The PDK used here is ASAP7 with modified .lib files: the timing, capacitance and power values were changed, while the .lef, .gds and wire RC files are unchanged. All results below are for the modified .lib, and differ from what the original PDK gives.

==> config.mk <==
export PLATFORM = asap7
export DESIGN_NAME = scan_chain_ctrl_flat
export DESIGN_NICKNAME = d
export VERILOG_FILES = /design/src/rtl/scan_chain_ctrl_pkg.sv /design/src/rtl/scan_chain_ctrl_if.sv /design/src/rtl/scan_chain_ctrl.sv /design/src/flat_wrapper.sv
export SDC_FILE = /design/constraint.sdc
export NUM_CORES = 1
export LEC_CHECK = 0
export BC_NLDM_LIB_FILES = /design/modified/asap7sc7p5t_AO_RVT_FF_nldm_211120.lib /design/modified/asap7sc7p5t_INVBUF_RVT_FF_nldm_220122.lib /design/modified/asap7sc7p5t_OA_RVT_FF_nldm_211120.lib /design/modified/asap7sc7p5t_SIMPLE_RVT_FF_nldm_211120.lib /design/modified/asap7sc7p5t_SEQ_RVT_FF_nldm_220123.lib
export BUFFER_PORTS_ARGS = -buffer_cell BUFx2_ASAP7_75t_R
export CORE_MARGIN = 2
export CORE_UTILIZATION = 42
export CORNER = BC
export CTS_CLUSTER_DIAMETER = 50
export CTS_CLUSTER_SIZE = 8
export DETAILED_ROUTE_END_ITERATION = 10
export HOLD_SLACK_MARGIN = 2.0
export PLACE_DENSITY = 0.68
export SLEW_MARGIN = 5
export SYNTH_ARGS = -nofsm -noshare
export SYNTH_HDL_FRONTEND = slang
export SYNTH_SLANG_ARGS = --single-unit
==> constraint.sdc <==
# times in ps, capacitances in fF
create_clock -name clk_i -period 100 [get_ports clk_i]
set_input_delay 10 -clock clk_i [delete_from_list [all_inputs] [get_ports clk_i]]
set_output_delay 10 -clock clk_i [all_outputs]
set_load 3 [all_outputs]
==> src/rtl/scan_chain_ctrl_pkg.sv <==
// Shared definitions for the scan chain controller.
//   state_e   : controller FSM states
//   cnt_width : width of the shift counter for a given chain length
package scan_chain_ctrl_pkg;

    typedef enum logic [1:0] {
        IDLE    = 2'd0,
        SHIFT   = 2'd1,
        CAPTURE = 2'd2,
        RESP    = 2'd3
    } state_e;

    // The counter must be able to hold CHAIN_LEN.
    function automatic int cnt_width(input int chain_len);
        return $clog2(chain_len + 1);
    endfunction

endpackage

==> src/rtl/scan_chain_ctrl_if.sv <==
// Bundle between the test-access side (master) and the scan chain
// controller (slave).
//   pattern_*        : parallel pattern handshake into the controller
//   capture_i        : request one functional capture after the shift
//   scan_en_o/scan_d_o/scan_q_i : serial connection to the scan chain
//   resp_*           : parallel response handshake out of the controller
//   busy_o           : controller is not idle
interface scan_chain_ctrl_if #(
    parameter int CHAIN_LEN = 8
);
    logic [CHAIN_LEN-1:0] pattern_i;
    logic                 capture_i;
    logic                 pattern_valid_i;
    logic                 pattern_ready_o;
    logic                 scan_en_o;
    logic                 scan_d_o;
    logic                 scan_q_i;
    logic [CHAIN_LEN-1:0] resp_o;
    logic                 resp_valid_o;
    logic                 resp_ready_i;
    logic                 busy_o;

    modport master (
        output pattern_i, capture_i, pattern_valid_i, resp_ready_i, scan_q_i,
        input  pattern_ready_o, scan_en_o, scan_d_o, resp_o, resp_valid_o, busy_o
    );

    modport slave (
        input  pattern_i, capture_i, pattern_valid_i, resp_ready_i, scan_q_i,
        output pattern_ready_o, scan_en_o, scan_d_o, resp_o, resp_valid_o, busy_o
    );
endinterface

==> src/rtl/scan_chain_ctrl.sv <==
// Scan chain controller: accepts a parallel pattern, shifts it MSB first
// into a scan chain, optionally issues one capture cycle, and returns the
// bits shifted out of the chain tail as a parallel response.
//   clk_i  : clock, shared with the chain flops
//   rst_ni : asynchronous active-low reset
//   bus    : slave side of scan_chain_ctrl_if (pattern in, chain, response out)
//
// state   | meaning
// --------+--------------------------------------------------------------
// IDLE    | ready for a pattern; chain untouched
// SHIFT   | CHAIN_LEN cycles with scan enable, tail bits collected
// CAPTURE | one cycle with scan enable low so the chain loads functional D
// RESP    | response held valid until accepted
module scan_chain_ctrl
    import scan_chain_ctrl_pkg::*;
#(
    parameter int CHAIN_LEN = 8
) (
    input  logic             clk_i,
    input  logic             rst_ni,
    scan_chain_ctrl_if.slave bus
);

    localparam int            CW       = cnt_width(CHAIN_LEN);
    localparam logic [CW-1:0] CNT_LAST = CW'(CHAIN_LEN - 1);

    state_e               state_q, state_d;
    logic [CHAIN_LEN-1:0] sr_q, sr_next;
    logic [CHAIN_LEN-1:0] resp_q;
    logic [CW-1:0]        cnt_q;
    logic                 cap_q;
    logic                 scan_en_q, scan_en_d;
    logic                 scan_d_q, scan_d_d;
    logic                 load, shift;

    // Scan outputs are computed one cycle ahead and registered so the
    // chain sees glitch-free levels.
    always_comb begin
        sr_next   = sr_q << 1;
        state_d   = state_q;
        load      = 1'b0;
        shift     = 1'b0;
        scan_en_d = 1'b0;
        scan_d_d  = 1'b0;
        unique case (state_q)
            IDLE: begin
                if (bus.pattern_valid_i) begin
                    load      = 1'b1;
                    state_d   = SHIFT;
                    scan_en_d = 1'b1;
                    scan_d_d  = bus.pattern_i[CHAIN_LEN-1];
                end
            end
            SHIFT: begin
                shift = 1'b1;
                if (cnt_q == CNT_LAST) begin
                    state_d = cap_q ? CAPTURE : RESP;
                end else begin
                    scan_en_d = 1'b1;
                    scan_d_d  = sr_next[CHAIN_LEN-1];
                end
            end
            CAPTURE: state_d = RESP;
            RESP: begin
                if (bus.resp_ready_i) state_d = IDLE;
            end
            default: state_d = IDLE;
        endcase
    end

    always_ff @(posedge clk_i or negedge rst_ni) begin
        if (!rst_ni) begin
            state_q   <= IDLE;
            scan_en_q <= 1'b0;
            scan_d_q  <= 1'b0;
        end else begin
            state_q   <= state_d;
            scan_en_q <= scan_en_d;
            scan_d_q  <= scan_d_d;
        end
    end

    // Tail bits enter at the LSB and move up, so the first sample ends
    // at bit CHAIN_LEN-1 (the old tail) and the last at bit 0.
    always_ff @(posedge clk_i or negedge rst_ni) begin
        if (!rst_ni) begin
            sr_q   <= '0;
            resp_q <= '0;
            cnt_q  <= '0;
            cap_q  <= 1'b0;
        end else if (load) begin
            sr_q   <= bus.pattern_i;
            resp_q <= '0;
            cnt_q  <= '0;
            cap_q  <= bus.capture_i;
        end else if (shift) begin
            sr_q   <= sr_next;
            resp_q <= CHAIN_LEN'({resp_q, bus.scan_q_i});
            cnt_q  <= cnt_q + CW'(1);
        end
    end

    assign bus.pattern_ready_o = (state_q == IDLE);
    assign bus.resp_valid_o    = (state_q == RESP);
    assign bus.busy_o          = (state_q != IDLE);
    assign bus.scan_en_o       = scan_en_q;
    assign bus.scan_d_o        = scan_d_q;
    assign bus.resp_o          = resp_q;

endmodule

==> src/flat_wrapper.sv <==
// flat-port wrapper written by rule: the top's interface ports become plain ports
module scan_chain_ctrl_flat import scan_chain_ctrl_pkg::*;
#(
    parameter int CHAIN_LEN = 8
)
  (clk_i, rst_ni, bus_pattern_i, bus_capture_i, bus_pattern_valid_i, bus_resp_ready_i, bus_scan_q_i, bus_pattern_ready_o, bus_scan_en_o, bus_scan_d_o, bus_resp_o, bus_resp_valid_o, bus_busy_o);
  scan_chain_ctrl_if #(.CHAIN_LEN(CHAIN_LEN)) bus_i ();
  input  logic clk_i;
  input  logic rst_ni;
  input wire logic [$bits(bus_i.pattern_i)-1:0] bus_pattern_i;
  input wire logic [$bits(bus_i.capture_i)-1:0] bus_capture_i;
  input wire logic [$bits(bus_i.pattern_valid_i)-1:0] bus_pattern_valid_i;
  input wire logic [$bits(bus_i.resp_ready_i)-1:0] bus_resp_ready_i;
  input wire logic [$bits(bus_i.scan_q_i)-1:0] bus_scan_q_i;
  output wire logic [$bits(bus_i.pattern_ready_o)-1:0] bus_pattern_ready_o;
  output wire logic [$bits(bus_i.scan_en_o)-1:0] bus_scan_en_o;
  output wire logic [$bits(bus_i.scan_d_o)-1:0] bus_scan_d_o;
  output wire logic [$bits(bus_i.resp_o)-1:0] bus_resp_o;
  output wire logic [$bits(bus_i.resp_valid_o)-1:0] bus_resp_valid_o;
  output wire logic [$bits(bus_i.busy_o)-1:0] bus_busy_o;
  assign bus_i.pattern_i = bus_pattern_i;
  assign bus_i.capture_i = bus_capture_i;
  assign bus_i.pattern_valid_i = bus_pattern_valid_i;
  assign bus_i.resp_ready_i = bus_resp_ready_i;
  assign bus_i.scan_q_i = bus_scan_q_i;
  assign bus_pattern_ready_o = bus_i.pattern_ready_o;
  assign bus_scan_en_o = bus_i.scan_en_o;
  assign bus_scan_d_o = bus_i.scan_d_o;
  assign bus_resp_o = bus_i.resp_o;
  assign bus_resp_valid_o = bus_i.resp_valid_o;
  assign bus_busy_o = bus_i.busy_o;
  scan_chain_ctrl #(.CHAIN_LEN(CHAIN_LEN)) u_core (.clk_i(clk_i), .rst_ni(rst_ni), .bus(bus_i));
endmodule
==> asap7_excerpts/config.mk <==
# Excerpt of asap7/config.mk
# A value set with ?= is a default, which the design's own settings replace.
export DONT_USE_CELLS          = *x1p*_ASAP7* *xp*_ASAP7*
export DONT_USE_CELLS          += SDF* ICG*
export MIN_ROUTING_LAYER       ?= M2
export MIN_CLK_ROUTING_LAYER   ?= M4
export MAX_ROUTING_LAYER       ?= M7
==> asap7_excerpts/tech.lef <==
# Excerpt of asap7/lef/asap7_tech_1x_201209.lef
LAYER M1
  TYPE ROUTING ;
  DIRECTION VERTICAL ;
  PITCH 0.036 ;
  WIDTH 0.018 ;
END M1
LAYER M2
  TYPE ROUTING ;
  DIRECTION HORIZONTAL ;
  WIDTH 0.018 ;
  PITCH 0.045 0.036 ;
END M2
LAYER M3
  TYPE ROUTING ;
  DIRECTION VERTICAL ;
  PITCH 0.036 ;
  WIDTH 0.018 ;
END M3
LAYER M4
  TYPE ROUTING ;
  DIRECTION HORIZONTAL ;
  PITCH 0.048 ;
  WIDTH 0.024 ;
END M4
LAYER M5
  TYPE ROUTING ;
  DIRECTION VERTICAL ;
  PITCH 0.048 ;
  WIDTH 0.024 ;
END M5
LAYER M6
  TYPE ROUTING ;
  DIRECTION HORIZONTAL ;
  PITCH 0.064 ;
  WIDTH 0.032 ;
END M6
LAYER M7
  TYPE ROUTING ;
  DIRECTION VERTICAL ;
  PITCH 0.064 ;
  WIDTH 0.032 ;
  TYPE ROUTING ;
  DIRECTION VERTICAL ;
END M7
# Excerpt of asap7/lef/asap7sc7p5t_28_R_1x_220121a.lef
SITE asap7sc7p5t
  CLASS CORE ;
  SIZE 0.054 BY 0.270 ;
END asap7sc7p5t
==> asap7_excerpts/setRC.tcl <==
# Excerpt of asap7/setRC.tcl
# Resistance in kohm and capacitance in fF, per um of wire. Final timing uses extracted values instead.
set_layer_rc -layer M2 -resistance 4.62311E-02 -capacitance 1.84542E-01
set_layer_rc -layer M3 -resistance 3.63251E-02 -capacitance 1.53955E-01
set_layer_rc -layer M4 -resistance 2.03083E-02 -capacitance 1.89434E-01
set_layer_rc -layer M5 -resistance 1.93005E-02 -capacitance 1.71593E-01
set_layer_rc -layer M6 -resistance 1.18619E-02 -capacitance 1.76146E-01
set_layer_rc -layer M7 -resistance 1.25311E-02 -capacitance 1.47030E-01
set_wire_rc -signal -resistance 3.23151E-02 -capacitance 1.73323E-01
set_wire_rc -clock -resistance 5.13971E-02 -capacitance 1.44549E-01
==> asap7_excerpts/modified/cells.lib <==
/* modified .lib (not the original values) */
/* An excerpt, not the whole library; the values are the modified ones that the flow read. It holds,
   for a selection of cell families, the type with the most instances after synthesis (run 1). It
   also covers part of the worst setup path after layout (run 1). Delay tables are given for some
   arcs of that path, cut to the rows and columns near its slews and loads. Further tables are
   examples, with their first few index points only. All files have the units and conditions of the
   first. Everything else is left out. */
/* /design/modified/asap7sc7p5t_AO_RVT_FF_nldm_211120.lib (modified) */
library (asap7sc7p5t_AO_RVT_FF_nldm_211120) {
  delay_model : table_lookup;
  capacitive_load_unit (1,ff);
  leakage_power_unit : "1pW";
  time_unit : "1ps";
  voltage_unit : "1V";
  input_threshold_pct_fall : 50;
  input_threshold_pct_rise : 50;
  nom_voltage : 0.77;
  output_threshold_pct_fall : 50;
  output_threshold_pct_rise : 50;
  slew_lower_threshold_pct_fall : 10;
  slew_lower_threshold_pct_rise : 10;
  slew_upper_threshold_pct_fall : 90;
  slew_upper_threshold_pct_rise : 90;
  lu_table_template (delay_template_7x7_x1) {
    variable_1 : input_net_transition;
    variable_2 : total_output_net_capacitance;
  }
  power_lut_template (power_template_7x7_x1) {
    variable_1 : input_transition_time;
    variable_2 : total_output_net_capacitance;
  }
  cell (AO32x1_ASAP7_75t_R) {
    area : 0.11664;
    leakage_power () {
      value : 49.4401;
    }
    pin (Y) {
      direction : output;
      function : "(A1 * A2 * A3) + (B1 * B2)";
      timing () {
        related_pin : "A1";
        timing_sense : positive_unate;
        timing_type : combinational;
        cell_rise (delay_template_7x7_x1) {
          index_1 ("5, 10");
          index_2 ("0.72, 1.44, 2.88");
          values ( \
            "17.2793, 20.0369, 24.7344", \
            "18.6746, 21.4261, 26.1318" \
          );
        }
      }
      internal_power () {
        related_pin : "B2";
        when : "(!A1 * !A2 * !A3 * B1)";
        rise_power (power_template_7x7_x1) {
          index_1 ("5, 10, 20");
          index_2 ("0.72, 1.44, 2.88");
          values ( \
            "0.115813, 0.120026, 0.124807", \
            "0.112517, 0.116436, 0.121181", \
            "0.109294, 0.110722, 0.116116" \
          );
        }
      }
    }
    pin (A1) {
      direction : input;
      capacitance : 0.517018;
    }
    pin (A2) {
      direction : input;
      capacitance : 0.436855;
    }
    pin (A3) {
      direction : input;
      capacitance : 0.481227;
    }
    pin (B1) {
      direction : input;
      capacitance : 0.451895;
    }
    pin (B2) {
      direction : input;
      capacitance : 0.412073;
    }
  }
}
/* /design/modified/asap7sc7p5t_INVBUF_RVT_FF_nldm_220122.lib (modified) */
library (asap7sc7p5t_INVBUF_RVT_FF_nldm_211120) {
  lu_table_template (delay_template_7x7_x1) {
    variable_1 : input_net_transition;
    variable_2 : total_output_net_capacitance;
  }
  power_lut_template (power_template_7x7_x1) {
    variable_1 : input_transition_time;
    variable_2 : total_output_net_capacitance;
  }
  cell (BUFx2_ASAP7_75t_R) {
    area : 0.0729;
    leakage_power () {
      value : 61.7548;
    }
    pin (Y) {
      direction : output;
      function : "A";
    }
    pin (A) {
      direction : input;
      capacitance : 0.68091;
    }
  }
  cell (BUFx3_ASAP7_75t_R) {
    area : 0.08748;
    pin (Y) {
      direction : output;
      function : "A";
      timing () {
        related_pin : "A";
        timing_sense : positive_unate;
        timing_type : combinational;
        cell_rise (delay_template_7x7_x1) {
          index_1 ("10, 20");
          index_2 ("1.44, 2.88, 5.76");
          values ( \
            "8.79563, 9.90099, 11.8351", \
            "10.6031, 11.7217, 13.6642" \
          );
        }
        cell_fall (delay_template_7x7_x1) {
          index_1 ("5, 10, 20");
          index_2 ("2.88, 5.76, 11.52");
          values ( \
            "9.23642, 11.0564, 14.2709", \
            "10.3185, 12.134, 15.3497", \
            "12.3825, 14.2013, 17.4256" \
          );
        }
      }
    }
    pin (A) {
      direction : input;
      capacitance : 0.818345;
    }
  }
  cell (INVx1_ASAP7_75t_R) {
    area : 0.04374;
    leakage_power () {
      value : 19.2436;
    }
    pin (Y) {
      direction : output;
      function : "!A";
      timing () {
        related_pin : "A";
        timing_sense : negative_unate;
        timing_type : combinational;
        cell_rise (delay_template_7x7_x1) {
          index_1 ("5, 10");
          index_2 ("0.72, 1.44, 2.88");
          values ( \
            "4.11845, 5.68443, 8.75088", \
            "5.29046, 7.01793, 10.0706" \
          );
        }
      }
      internal_power () {
        related_pin : "A";
        rise_power (power_template_7x7_x1) {
          index_1 ("5, 10");
          index_2 ("0.72, 1.44");
          values ( \
            "0.224804, 0.231528", \
            "0.216448, 0.220494" \
          );
        }
      }
    }
    pin (A) {
      direction : input;
      capacitance : 0.704227;
    }
  }
}
/* /design/modified/asap7sc7p5t_OA_RVT_FF_nldm_211120.lib (modified) */
library (asap7sc7p5t_OA_RVT_FF_nldm_211120) {
  lu_table_template (delay_template_7x7_x1) {
    variable_1 : input_net_transition;
    variable_2 : total_output_net_capacitance;
  }
  cell (OAI21x1_ASAP7_75t_R) {
    area : 0.11664;
    leakage_power () {
      value : 41.2086;
    }
    pin (Y) {
      direction : output;
      function : "(!A1 * !A2) + (!B)";
      timing () {
        related_pin : "A1";
        timing_sense : negative_unate;
        timing_type : combinational;
        cell_rise (delay_template_7x7_x1) {
          index_1 ("5, 10, 20");
          index_2 ("0.72, 1.44, 2.88");
          values ( \
            "5.10815, 6.39183, 8.87549", \
            "6.11678, 7.38032, 9.87158", \
            "7.80007, 9.36292, 12.0315" \
          );
        }
      }
    }
    pin (A1) {
      direction : input;
      capacitance : 1.18964;
    }
    pin (A2) {
      direction : input;
      capacitance : 1.03576;
    }
    pin (B) {
      direction : input;
      capacitance : 1.32373;
    }
  }
}
/* /design/modified/asap7sc7p5t_SIMPLE_RVT_FF_nldm_211120.lib (modified) */
library (asap7sc7p5t_SIMPLE_RVT_FF_nldm_250407) {
  lu_table_template (delay_template_7x7) {
    variable_1 : input_net_transition;
    variable_2 : total_output_net_capacitance;
  }
  cell (AND3x4_ASAP7_75t_R) {
    area : 0.20412;
    cell_leakage_power : 89.2812;
    leakage_power () {
      value : 89.2812;
    }
    pin (Y) {
      direction : output;
      function : "(A * B * C)";
      timing () {
        related_pin : "A";
        timing_sense : positive_unate;
        timing_type : combinational;
        cell_rise (delay_template_7x7) {
          index_1 ("5, 10, 20");
          index_2 ("2.88, 5.76, 11.52");
          values ( \
            "21.1753, 24.482, 29.9714", \
            "22.7092, 26.0145, 31.498", \
            "25.8092, 29.101, 34.58" \
          );
        }
      }
    }
    pin (A) {
      direction : input;
      capacitance : 1.22634;
    }
    pin (B) {
      direction : input;
      capacitance : 1.176;
    }
    pin (C) {
      direction : input;
      capacitance : 1.21609;
    }
  }
  cell (NAND2x1_ASAP7_75t_R) {
    area : 0.08748;
    cell_leakage_power : 35.7812;
    leakage_power () {
      value : 35.7812;
    }
    pin (Y) {
      direction : output;
      function : "(!A) + (!B)";
      timing () {
        related_pin : "A";
        timing_sense : negative_unate;
        timing_type : combinational;
        cell_rise (delay_template_7x7) {
          index_1 ("5, 10, 20");
          index_2 ("0.72, 1.44, 2.88");
          values ( \
            "8.37534, 10.5378, 14.7412", \
            "10.1455, 12.3209, 16.5529", \
            "13.2778, 15.8662, 20.2651" \
          );
        }
      }
    }
    pin (A) {
      direction : input;
      capacitance : 0.981872;
    }
    pin (B) {
      direction : input;
      capacitance : 0.9833;
    }
  }
  cell (NOR2x1_ASAP7_75t_R) {
    area : 0.08748;
    cell_leakage_power : 23.8539;
    leakage_power () {
      value : 23.8539;
    }
    pin (Y) {
      direction : output;
      function : "(!A * !B)";
      timing () {
        related_pin : "B";
        timing_sense : negative_unate;
        timing_type : combinational;
        cell_rise (delay_template_7x7) {
          index_1 ("10, 20");
          index_2 ("1.44, 2.88, 5.76");
          values ( \
            "7.26118, 10.1992, 15.9406", \
            "9.16493, 12.6037, 18.3736" \
          );
        }
      }
    }
    pin (A) {
      direction : input;
      capacitance : 1.39448;
    }
    pin (B) {
      direction : input;
      capacitance : 1.41336;
    }
  }
  cell (OR3x1_ASAP7_75t_R) {
    area : 0.08748;
    cell_leakage_power : 46.5963;
    leakage_power () {
      value : 46.5963;
    }
    pin (Y) {
      direction : output;
      function : "(A) + (B) + (C)";
      timing () {
        related_pin : "A";
        timing_sense : positive_unate;
        timing_type : combinational;
        cell_rise (delay_template_7x7) {
          index_1 ("5, 10");
          index_2 ("0.72, 1.44, 2.88");
          values ( \
            "6.29088, 7.60164, 10.0585", \
            "7.17709, 8.4895, 10.951" \
          );
        }
      }
    }
    pin (A) {
      direction : input;
      capacitance : 0.777897;
    }
    pin (B) {
      direction : input;
      capacitance : 0.729693;
    }
    pin (C) {
      direction : input;
      capacitance : 0.769059;
    }
  }
  cell (TIEHIx1_ASAP7_75t_R) {
    area : 0.04374;
    cell_leakage_power : 0.631338;
    leakage_power () {
      value : 0.631338;
    }
    pin (H) {
      direction : output;
      function : "1";
    }
  }
}
/* /design/modified/asap7sc7p5t_SEQ_RVT_FF_nldm_220123.lib (modified) */
library (asap7sc7p5t_SEQ_RVT_FF_nldm_220123) {
  lu_table_template (delay_template_7x7) {
    variable_1 : input_net_transition;
    variable_2 : total_output_net_capacitance;
  }
  power_lut_template (passive_power_template_7x1) {
    variable_1 : input_transition_time;
  }
  cell (DFFASRHQNx1_ASAP7_75t_R) {
    area : 0.37908;
    leakage_power () {
      value : 72.455;
    }
    pin (QN) {
      direction : output;
      function : "IQN";
      timing () {
        related_pin : "CLK";
        timing_sense : non_unate;
        timing_type : rising_edge;
        cell_fall (delay_template_7x7) {
          index_1 ("20, 40");
          index_2 ("0.72, 1.44, 2.88, 5.76");
          values ( \
            "30.234, 33.1327, 37.8133, 44.9402", \
            "33.3051, 36.2013, 40.8752, 48.0078" \
          );
        }
      }
    }
    pin (CLK) {
      direction : input;
      capacitance : 0.623908;
      internal_power () {
        when : "(!D * !RESETN * !SETN * !QN)";
        rise_power (passive_power_template_7x1) {
          index_1 ("5, 10, 20");
          values ( \
            "0.34788, 0.342846, 0.337971" \
          );
        }
      }
    }
    pin (D) {
      direction : input;
      capacitance : 0.773052;
    }
    pin (RESETN) {
      direction : input;
      capacitance : 0.995607;
    }
    pin (SETN) {
      direction : input;
      capacitance : 1.44393;
    }
    ff (IQN,IQNN) {
      clear : "!SETN";
      clocked_on : "CLK";
      next_state : "!D";
      preset : "!RESETN";
    }
  }
}
Results with the modified .lib:
Use of the excerpt's cells after synthesis (run 1) --
Cells by type:
- DFFASRHQNx1 | count 24, area of all instances 9.098 sq um
- INVx1 | count 20, area of all instances 0.875 sq um
- AO32x1 | count 9, area of all instances 1.050 sq um
- OAI21x1 | count 4, area of all instances 0.467 sq um
- NAND2x1 | count 4, area of all instances 0.350 sq um
- NOR2x1 | count 4, area of all instances 0.350 sq um
- BUFx2 | count 3, area of all instances 0.219 sq um
- OR3x1 | count 2, area of all instances 0.175 sq um
- AND3x4 | count 1, area of all instances 0.204 sq um
- BUFx3 | count 1, area of all instances 0.087 sq um
- TIEHIx1 | count 1, area of all instances 0.044 sq um
- other types (14) | count 26, area of all instances 3.135 sq um
- all cells | count 99, area of all instances 16.053 sq um

Slew, load and delay along the final worst setup path (run 1) --
With extracted wires. A load is pins plus wire; the timer also models wire resistance, so a delay can differ from the table's value at that load.
Launch: path type register -> output, launch clock arrival 25.9 ps
Arc by arc:
- DFFASRHQNx1 | arc CLK to QN, edge in and out rise to fall, wire delay to the input 0.0 ps, slew at the input 24.5 ps, fanout 2, load capacitance 1.89 fF, arc delay 35.2 ps, output arrival 61.1 ps
- BUFx3 | arc A to Y, edge in and out fall to fall, wire delay to the input 0.2 ps, slew at the input 16.4 ps, fanout 3, load capacitance 3.93 fF, arc delay 12.2 ps, output arrival 73.5 ps
- BUFx3 | arc A to Y, edge in and out fall to fall, wire delay to the input 0.2 ps, slew at the input 7.0 ps, fanout 6, load capacitance 8.18 fF, arc delay 12.3 ps, output arrival 85.9 ps
- NOR2x1 | arc B to Y, edge in and out fall to rise, wire delay to the input 0.9 ps, slew at the input 12.5 ps, fanout 2, load capacitance 2.09 fF, arc delay 9.0 ps, output arrival 95.9 ps
- BUFx3 | arc A to Y, edge in and out rise to rise, wire delay to the input 0.2 ps, slew at the input 12.9 ps, fanout 1, load capacitance 3.22 fF, arc delay 10.5 ps, output arrival 106.6 ps
At the end point: data arrival time 107.0 ps, data required time 90.0 ps, slack -17.0 ps

Results with the modified .lib:
==> reports/qor.yml, run 1 <==
sta:
  min_period_over_period_pct: 117
  finalHoldViolCount: 0
  setup_viol: 27
  setup_ws_ps: -17.0
  max_freq_ghz: 8.55
  slew_headroom_pct: 79.6
  skew_ps: 2.92
  maxSlewViolCount: 0
  fin_tns_setup_ps: -311
  worstMarginPinSlew_ps: 65.2
  min_period_ps: 117
  rsz0062_at_grt: "yes"
worst_setup_path:
  path_class: "flop to output port"
  crit_fanout: 6
  endpoint_kind: "output port"
  crit_arrival_ps: 107
  cp.required_ps: 90
  startpoint_type: "flop"
synthesis:
  ys_seq_elements: 24
  yosys_warnings: 1
  netlist_area_um2: 16.1
  synthFlopType: "DFFASRHQNx1"
  synth.top_cell.area_share_pct: 56.7
  synthTopCellsByArea: "DFFASRHQNx1 57%, AO222x2 6.5%, AO32x1 6.5%"
  synth_top_area_cell: "DFFASRHQNx1"
  seq_area_frac_synth_pct: 56.7
  synth_cell_types: 25
  ys_async_sr_fraction_pct: 100
  syn_inst: 99
  syn_avg_cell_area_um2: 0.162
  synthTopCellsByCount: "24 x DFFASRHQNx1, 20 x INVx1, 9 x AO32x1"
  synthMostInstantiatedCell: "DFFASRHQNx1"
pwr:
  pwr-share-clk_pct: 9.8
  vdd_drop_max_uv: 17500
  power.switching_mw: 0.783
  p_sw_share_pct: 40.0
  comb_power_share_pct: 59.1
  p_per_area_nw_per_um2: 83500
  p_seq_share_pct: 31.1
  power.leakage_nw: 6.53
  finalPower_mw: 1.96
  p_int_mw: 1.17
die:
  die-area_um2: 104
  design.core.area_um2: 36.2
  die_h_um: 10.2
  start_util_pct: 44.3
  io_pins: 27
  rows: 22
  die_x_um: 10.2
final_layout:
  area_delta_synth_final_pct: 46.1
  fillers: 208
  post-route-util_pct: 64.7
  design_area_um2: 23.5
  drive_above_1_share_pct: 47.0
  layout.nets: 198
  n_antenna_cell: 0
clock_network:
  root_buffer: "BUFx2"
  clock_sinks: 24
  cts_max_level: 1
  cts.clk_slew.worst_paths_ps: 25
  clockBufferDepth: 2
  cts_tree: "done"
  clock_latency_ps: 27
  numCtsBuffers: 3
global_routing:
  grt_pass1_wl_um: 576
  first_global_vias: 1218
  grt.overflow.total: 0
  grt_use_total_pct: 4.44
  grt_max_degree: 25
route:
  first_pass_iters: 4
  drt-initial-drc-count: 18
  vias: 1275
  antenna_left: 0
  wl_per_cell_um: 1.56
  drc_errors: 0
  wirelength_um: 353
  via_per_inst: 5.62
run_status:
  outcome: "finished with violations"
  failed_checks: "setup timing"
run:
  maxCapViolCount: 0
place:
  dpl_cell_area_um2: 20.7
  dp_hpwl_um: 252
  routabilityCongestion: 0.515
  pre_cts_ws_ps: -8.73
  port_buffers: 26
min_path:
  min_path_type: "input port to asynchronous set/reset pin"
## cell families (layout without fill, tap and decap cells)
kind of cell	after synthesis	count (layout)	share of synthesized area [%]
flops	24	24	56.7
buf+inv	28	87	10.4
other cells	1	24	0.272
simple gates	17	19	10.6
compound gates	29	29	22.1
## cell usage in the layout (no fill, tap or decap)
cell,instances
BUFx6f,2
AND3x1,1
BUFx4f,1
OR2x2,1
AO222x2,6
INVx4,2
AND2x4,2
TIEHIx1,24
OA21x2,3
OR4x1,1
NAND2x1,2
NOR3x1,1
INVx1,19
OAI21x1,4
AOI21x1,1
BUFx2,44
OR3x1,2
AND3x2,1
AND3x4,2
INVx2,1
BUFx3,18
OA211x2,1
AO32x1,9
DFFASRHQNx1,24
NAND2x2,2
AO21x1,5
NOR2x1,4
## power groups by stage
stage	Clock, mW	Combinational (mW)	Sequential, mW
final	0.192	1.16	0.609
after global routing	0.205	1.21	0.617
after CTS	0.194	1.09	0.611
after detailed placement	0	1.00	0.630
after global placement	0	0.988	0.628
after floorplan	0	0.760	0.636
## layout make-up
class / instances / area, µm² / share of cell area, %
clock buffer: 3 / 0.219 / 0.932
clock inverter: 1 / 0.0875 / 0.373
inverter: 21 / 0.977 / 4.16
multi-input combinational: 48 / 5.77 / 24.6
sequential: 24 / 9.10 / 38.8
tap: 44 / 1.28 / 5.47
tie: 24 / 1.05 / 4.47
timing repair buffer: 62 / 4.97 / 21.2
## sequential cells by signal (all words and copies together) (netlist names)
signal	cells
u_core.bus.scan_en_o	1
u_core.state_q	2
u_core.cnt_q	4
u_core.cap_q	1
u_core.sr_q	7
u_core.bus.scan_d_o	1
u_core.bus.resp_o	8
## per-layer routing
metal | vias up | wire [µm] | part of all wire (%) | GRT usage [%]
M4 | 19 | 40 | 11 | 2.20
M5 | 2 | 17 | 4.8 | 1.77
M1 | 488 | - | - | -
M6 | 2 | 0 | 0 | 0
M7 | - | 1 | 0.28 | 0
M2 | 685 | 117 | 33 | 8.29
M3 | 79 | 176 | 50 | 9.37
## metrics by stage
| step | cells | hold slack [ps] |
|---|---|---|
| after floorplan | 122 | -2.51 |
| after global routing | 227 | 4.83 |
| after CTS | 220 | 2.41 |
| after global placement | 197 | 21.4 |
| final | 227 | 3.72 |
| after detailed placement | 197 | 21.4 |
## what timing repair did
item	CTS	global route
gates resized for setup	5	4
cloned	1	1
setup buffers	3	4
pin swaps	13	2
endpoints found under the hold margin	36	2
hold buffers	15	2
endpoints found under the setup margin	27	27
## final timing paths
path | startpoint | end | slack, ps | cells after the start
max in group asynchronous | rst_ni | u_core.bus.resp_o[0] | 79 | 3
setup / recovery | u_core.state_q[1] | bus_resp_valid_o | -17 | 4
setup reg to reg | u_core.state_q[1] | u_core.sr_q[2] | -16 | 4
hold / removal | rst_ni | u_core.cnt_q[1] | 4 | 3
min in group clk_i | bus_scan_q_i | u_core.bus.resp_o[0] | 6 | 3
hold reg to reg | u_core.cnt_q[2] | u_core.cnt_q[2] | 36 | 2
## critical path, cell delays in order, from the launching register on
cell and delay, ps:
DFFASRHQNx1 35, BUFx3 12, BUFx3 12, NOR2x1 9, BUFx3 11
No activity file was read; power rests on OpenSTA's default activity.
==> run 2, diff against run 1 <==
Settings changed: CTS_BUF_LIST from default to BUFx8_ASAP7_75t_R, MAX_ROUTING_LAYER from default to M5, PLACE_DENSITY 0.68 to 0.67.
Results with the modified .lib:
==> reports/qor.yml, run 2 (synthesis results as in run 1) <==
sta:
  finalHoldViolCount: 0  # unchanged
  rsz0062_at_grt: "yes"  # unchanged
  slew_headroom_pct: 80.5  # was 79.6%
  setup_viol: 26  # was 27
  min_period_ps: 114  # was 117 ps
  maxSlewViolCount: 0  # unchanged
  min_period_over_period_pct: 114  # was 117%
  skew_ps: 1.45  # was 2.92 ps
  max_freq_ghz: 8.80  # was 8.55 GHz
  fin_tns_setup_ps: -222  # was -311 ps
  setup_ws_ps: -13.6  # was -17.0 ps
  worstMarginPinSlew_ps: 62.4  # was 65.2 ps
global_routing:
  grt_max_degree: 25  # unchanged
  first_global_vias: 1247  # was 1218
  grt.overflow.total: 0  # unchanged
  grt_use_total_pct: 5.44  # was 4.44%
  grt_pass1_wl_um: 555  # was 576 µm
die:
  design.core.area_um2: 36.2  # unchanged
  io_pins: 27  # unchanged
  die_h_um: 10.2  # unchanged
  die_x_um: 10.2  # unchanged
  rows: 22  # unchanged
  start_util_pct: 44.3  # unchanged
  die-area_um2: 104  # unchanged
final_layout:
  design_area_um2: 23.3  # was 23.5 µm²
  final_common_cell: "BUFx2"  # unchanged
  area_delta_synth_final_pct: 45.0  # was 46.1%
  drive_above_1_share_pct: 44.8  # was 47.0%
  largest_reg_flops: 8  # unchanged
  layout.nets: 189  # was 198
  mostFrequentLayoutCells: "27 x BUFx2, 24 x DFFASRHQNx1, 24 x TIEHIx1"  # was 44 x BUFx2, 24 x DFFASRHQNx1, 24 x TIEHIx1
  n_antenna_cell: 0  # unchanged
  post-route-util_pct: 64.2  # was 64.7%
run:
  maxCapViolCount: 0  # unchanged
route:
  vias: 1205  # was 1275
  antenna_left: 0  # unchanged
  wirelength_um: 342  # was 353 µm
  first_pass_iters: 4  # unchanged
  drt-initial-drc-count: 17  # was 18
  via_per_inst: 5.53  # was 5.62
  drc_errors: 0  # unchanged
  wl_per_cell_um: 1.57  # was 1.56 µm
pwr:
  power.leakage_nw: 6.73  # was 6.53 nW
  vdd_drop_max_uv: 22100  # was 17500 µV
  p_per_area_nw_per_um2: 91200  # was 83500 nW/µm²
clock_network:
  cts_max_level: 1  # unchanged
  numCtsBuffers: 3  # unchanged
  root_buffer: "BUFx8"  # was BUFx2
  cts.clk_slew.worst_paths_ps: 11  # was 25 ps
  clock_latency_ps: 24  # was 27 ps
  cts_tree: "done"  # unchanged
  clock_sinks: 24  # unchanged
  clockBufferDepth: 2  # unchanged
worst_setup_path:
  crit_fanout: 6  # unchanged
  path_class: "flop to output port"  # unchanged
  endpoint_kind: "output port"  # unchanged
  startpoint_type: "flop"  # unchanged
  cp.required_ps: 90  # about the same
  rrSetupSlack_ps: -13  # was -16 ps
  crit_arrival_ps: 104  # was 107 ps
place:
  routabilityCongestion: 0.567  # was 0.515
  dpl_cell_area_um2: 20.9  # was 20.7 µm²
  port_buffers: 26  # unchanged
  pre_cts_ws_ps: -9.21  # was -8.73 ps
  dp_hpwl_um: 252  # about the same
min_path:
  min_path_type: "input port to flop"  # was input port to asynchronous set/reset pin
run_status:
  failed_checks: "setup timing"  # unchanged
  outcome: "finished with violations"  # unchanged
## run 2: final cells by class
cell class	instances	area (µm²)
clock buffers	3	0.525
flip-flops and latches	24	9.10
clock inverters	1	0.0583
well taps	44	1.28
inverters	21	0.977
tie cells	24	1.05
multi-input cells	48	5.83
repair buffers	53	4.45
fillers	186	13.0
## run 2: through the flow
stage | instances | hold WS, ps | power [mW]
after floorplan | 122 | -2.51 | 1.40
after global placement | 199 | 21.0 | 1.64
after detailed placement | 199 | 21.4 | 1.65
after CTS | 215 | 3.79 | 2.07
after global routing | 218 | 3.31 | 2.19
final | 218 | 2.98 | 2.12
## run 2: worst paths after layout
kind	from	end	depth (start not counted)
hold reg to reg	u_core.cnt_q[2]	u_core.cnt_q[2]	2
setup reg to reg	u_core.state_q[0]	u_core.sr_q[1]	4
hold / removal	bus_scan_q_i	u_core.bus.resp_o[0]	2
max in group asynchronous	rst_ni	u_core.state_q[0]	2
setup / recovery	u_core.state_q[1]	bus_pattern_ready_o	5
min in group asynchronous	rst_ni	u_core.sr_q[3]	2
## run 2: power by group
part	internal [mW]	switching, mW
clock	0.156	0.133
sequential	0.553	0.0651
combinational	0.613	0.602
total	1.32	0.800
## run 2: critical path, stage by stage, from the launching register on
cell,delay (ps)
DFFASRHQNx1,35
BUFx6f,12
NAND2x2,8
BUFx3,10
INVx2,3
BUFx3,9
## run 2: timing repair
item | CTS | global route
gates cloned | 2 | 0
setup endpoints to repair | 26 | 27
setup buffers | 6 | 4
hold endpoints to repair | 27 | 0
hold buffers | 4 | 0
pin swaps | 13 | 7
resized for setup | 7 | 6
## run 2: per-layer routing
| metal | GRT usage, % | vias up | wire length, µm |
|---|---|---|---|
| M7 | - | - | 0 |
| M2 | 7.51 | 641 | 103 |
| M6 | - | 0 | 0 |
| M1 | - | 470 | - |
| M5 | 1.94 | 0 | 24 |
| M3 | 8.52 | 77 | 170 |
| M4 | 2.48 | 17 | 44 |
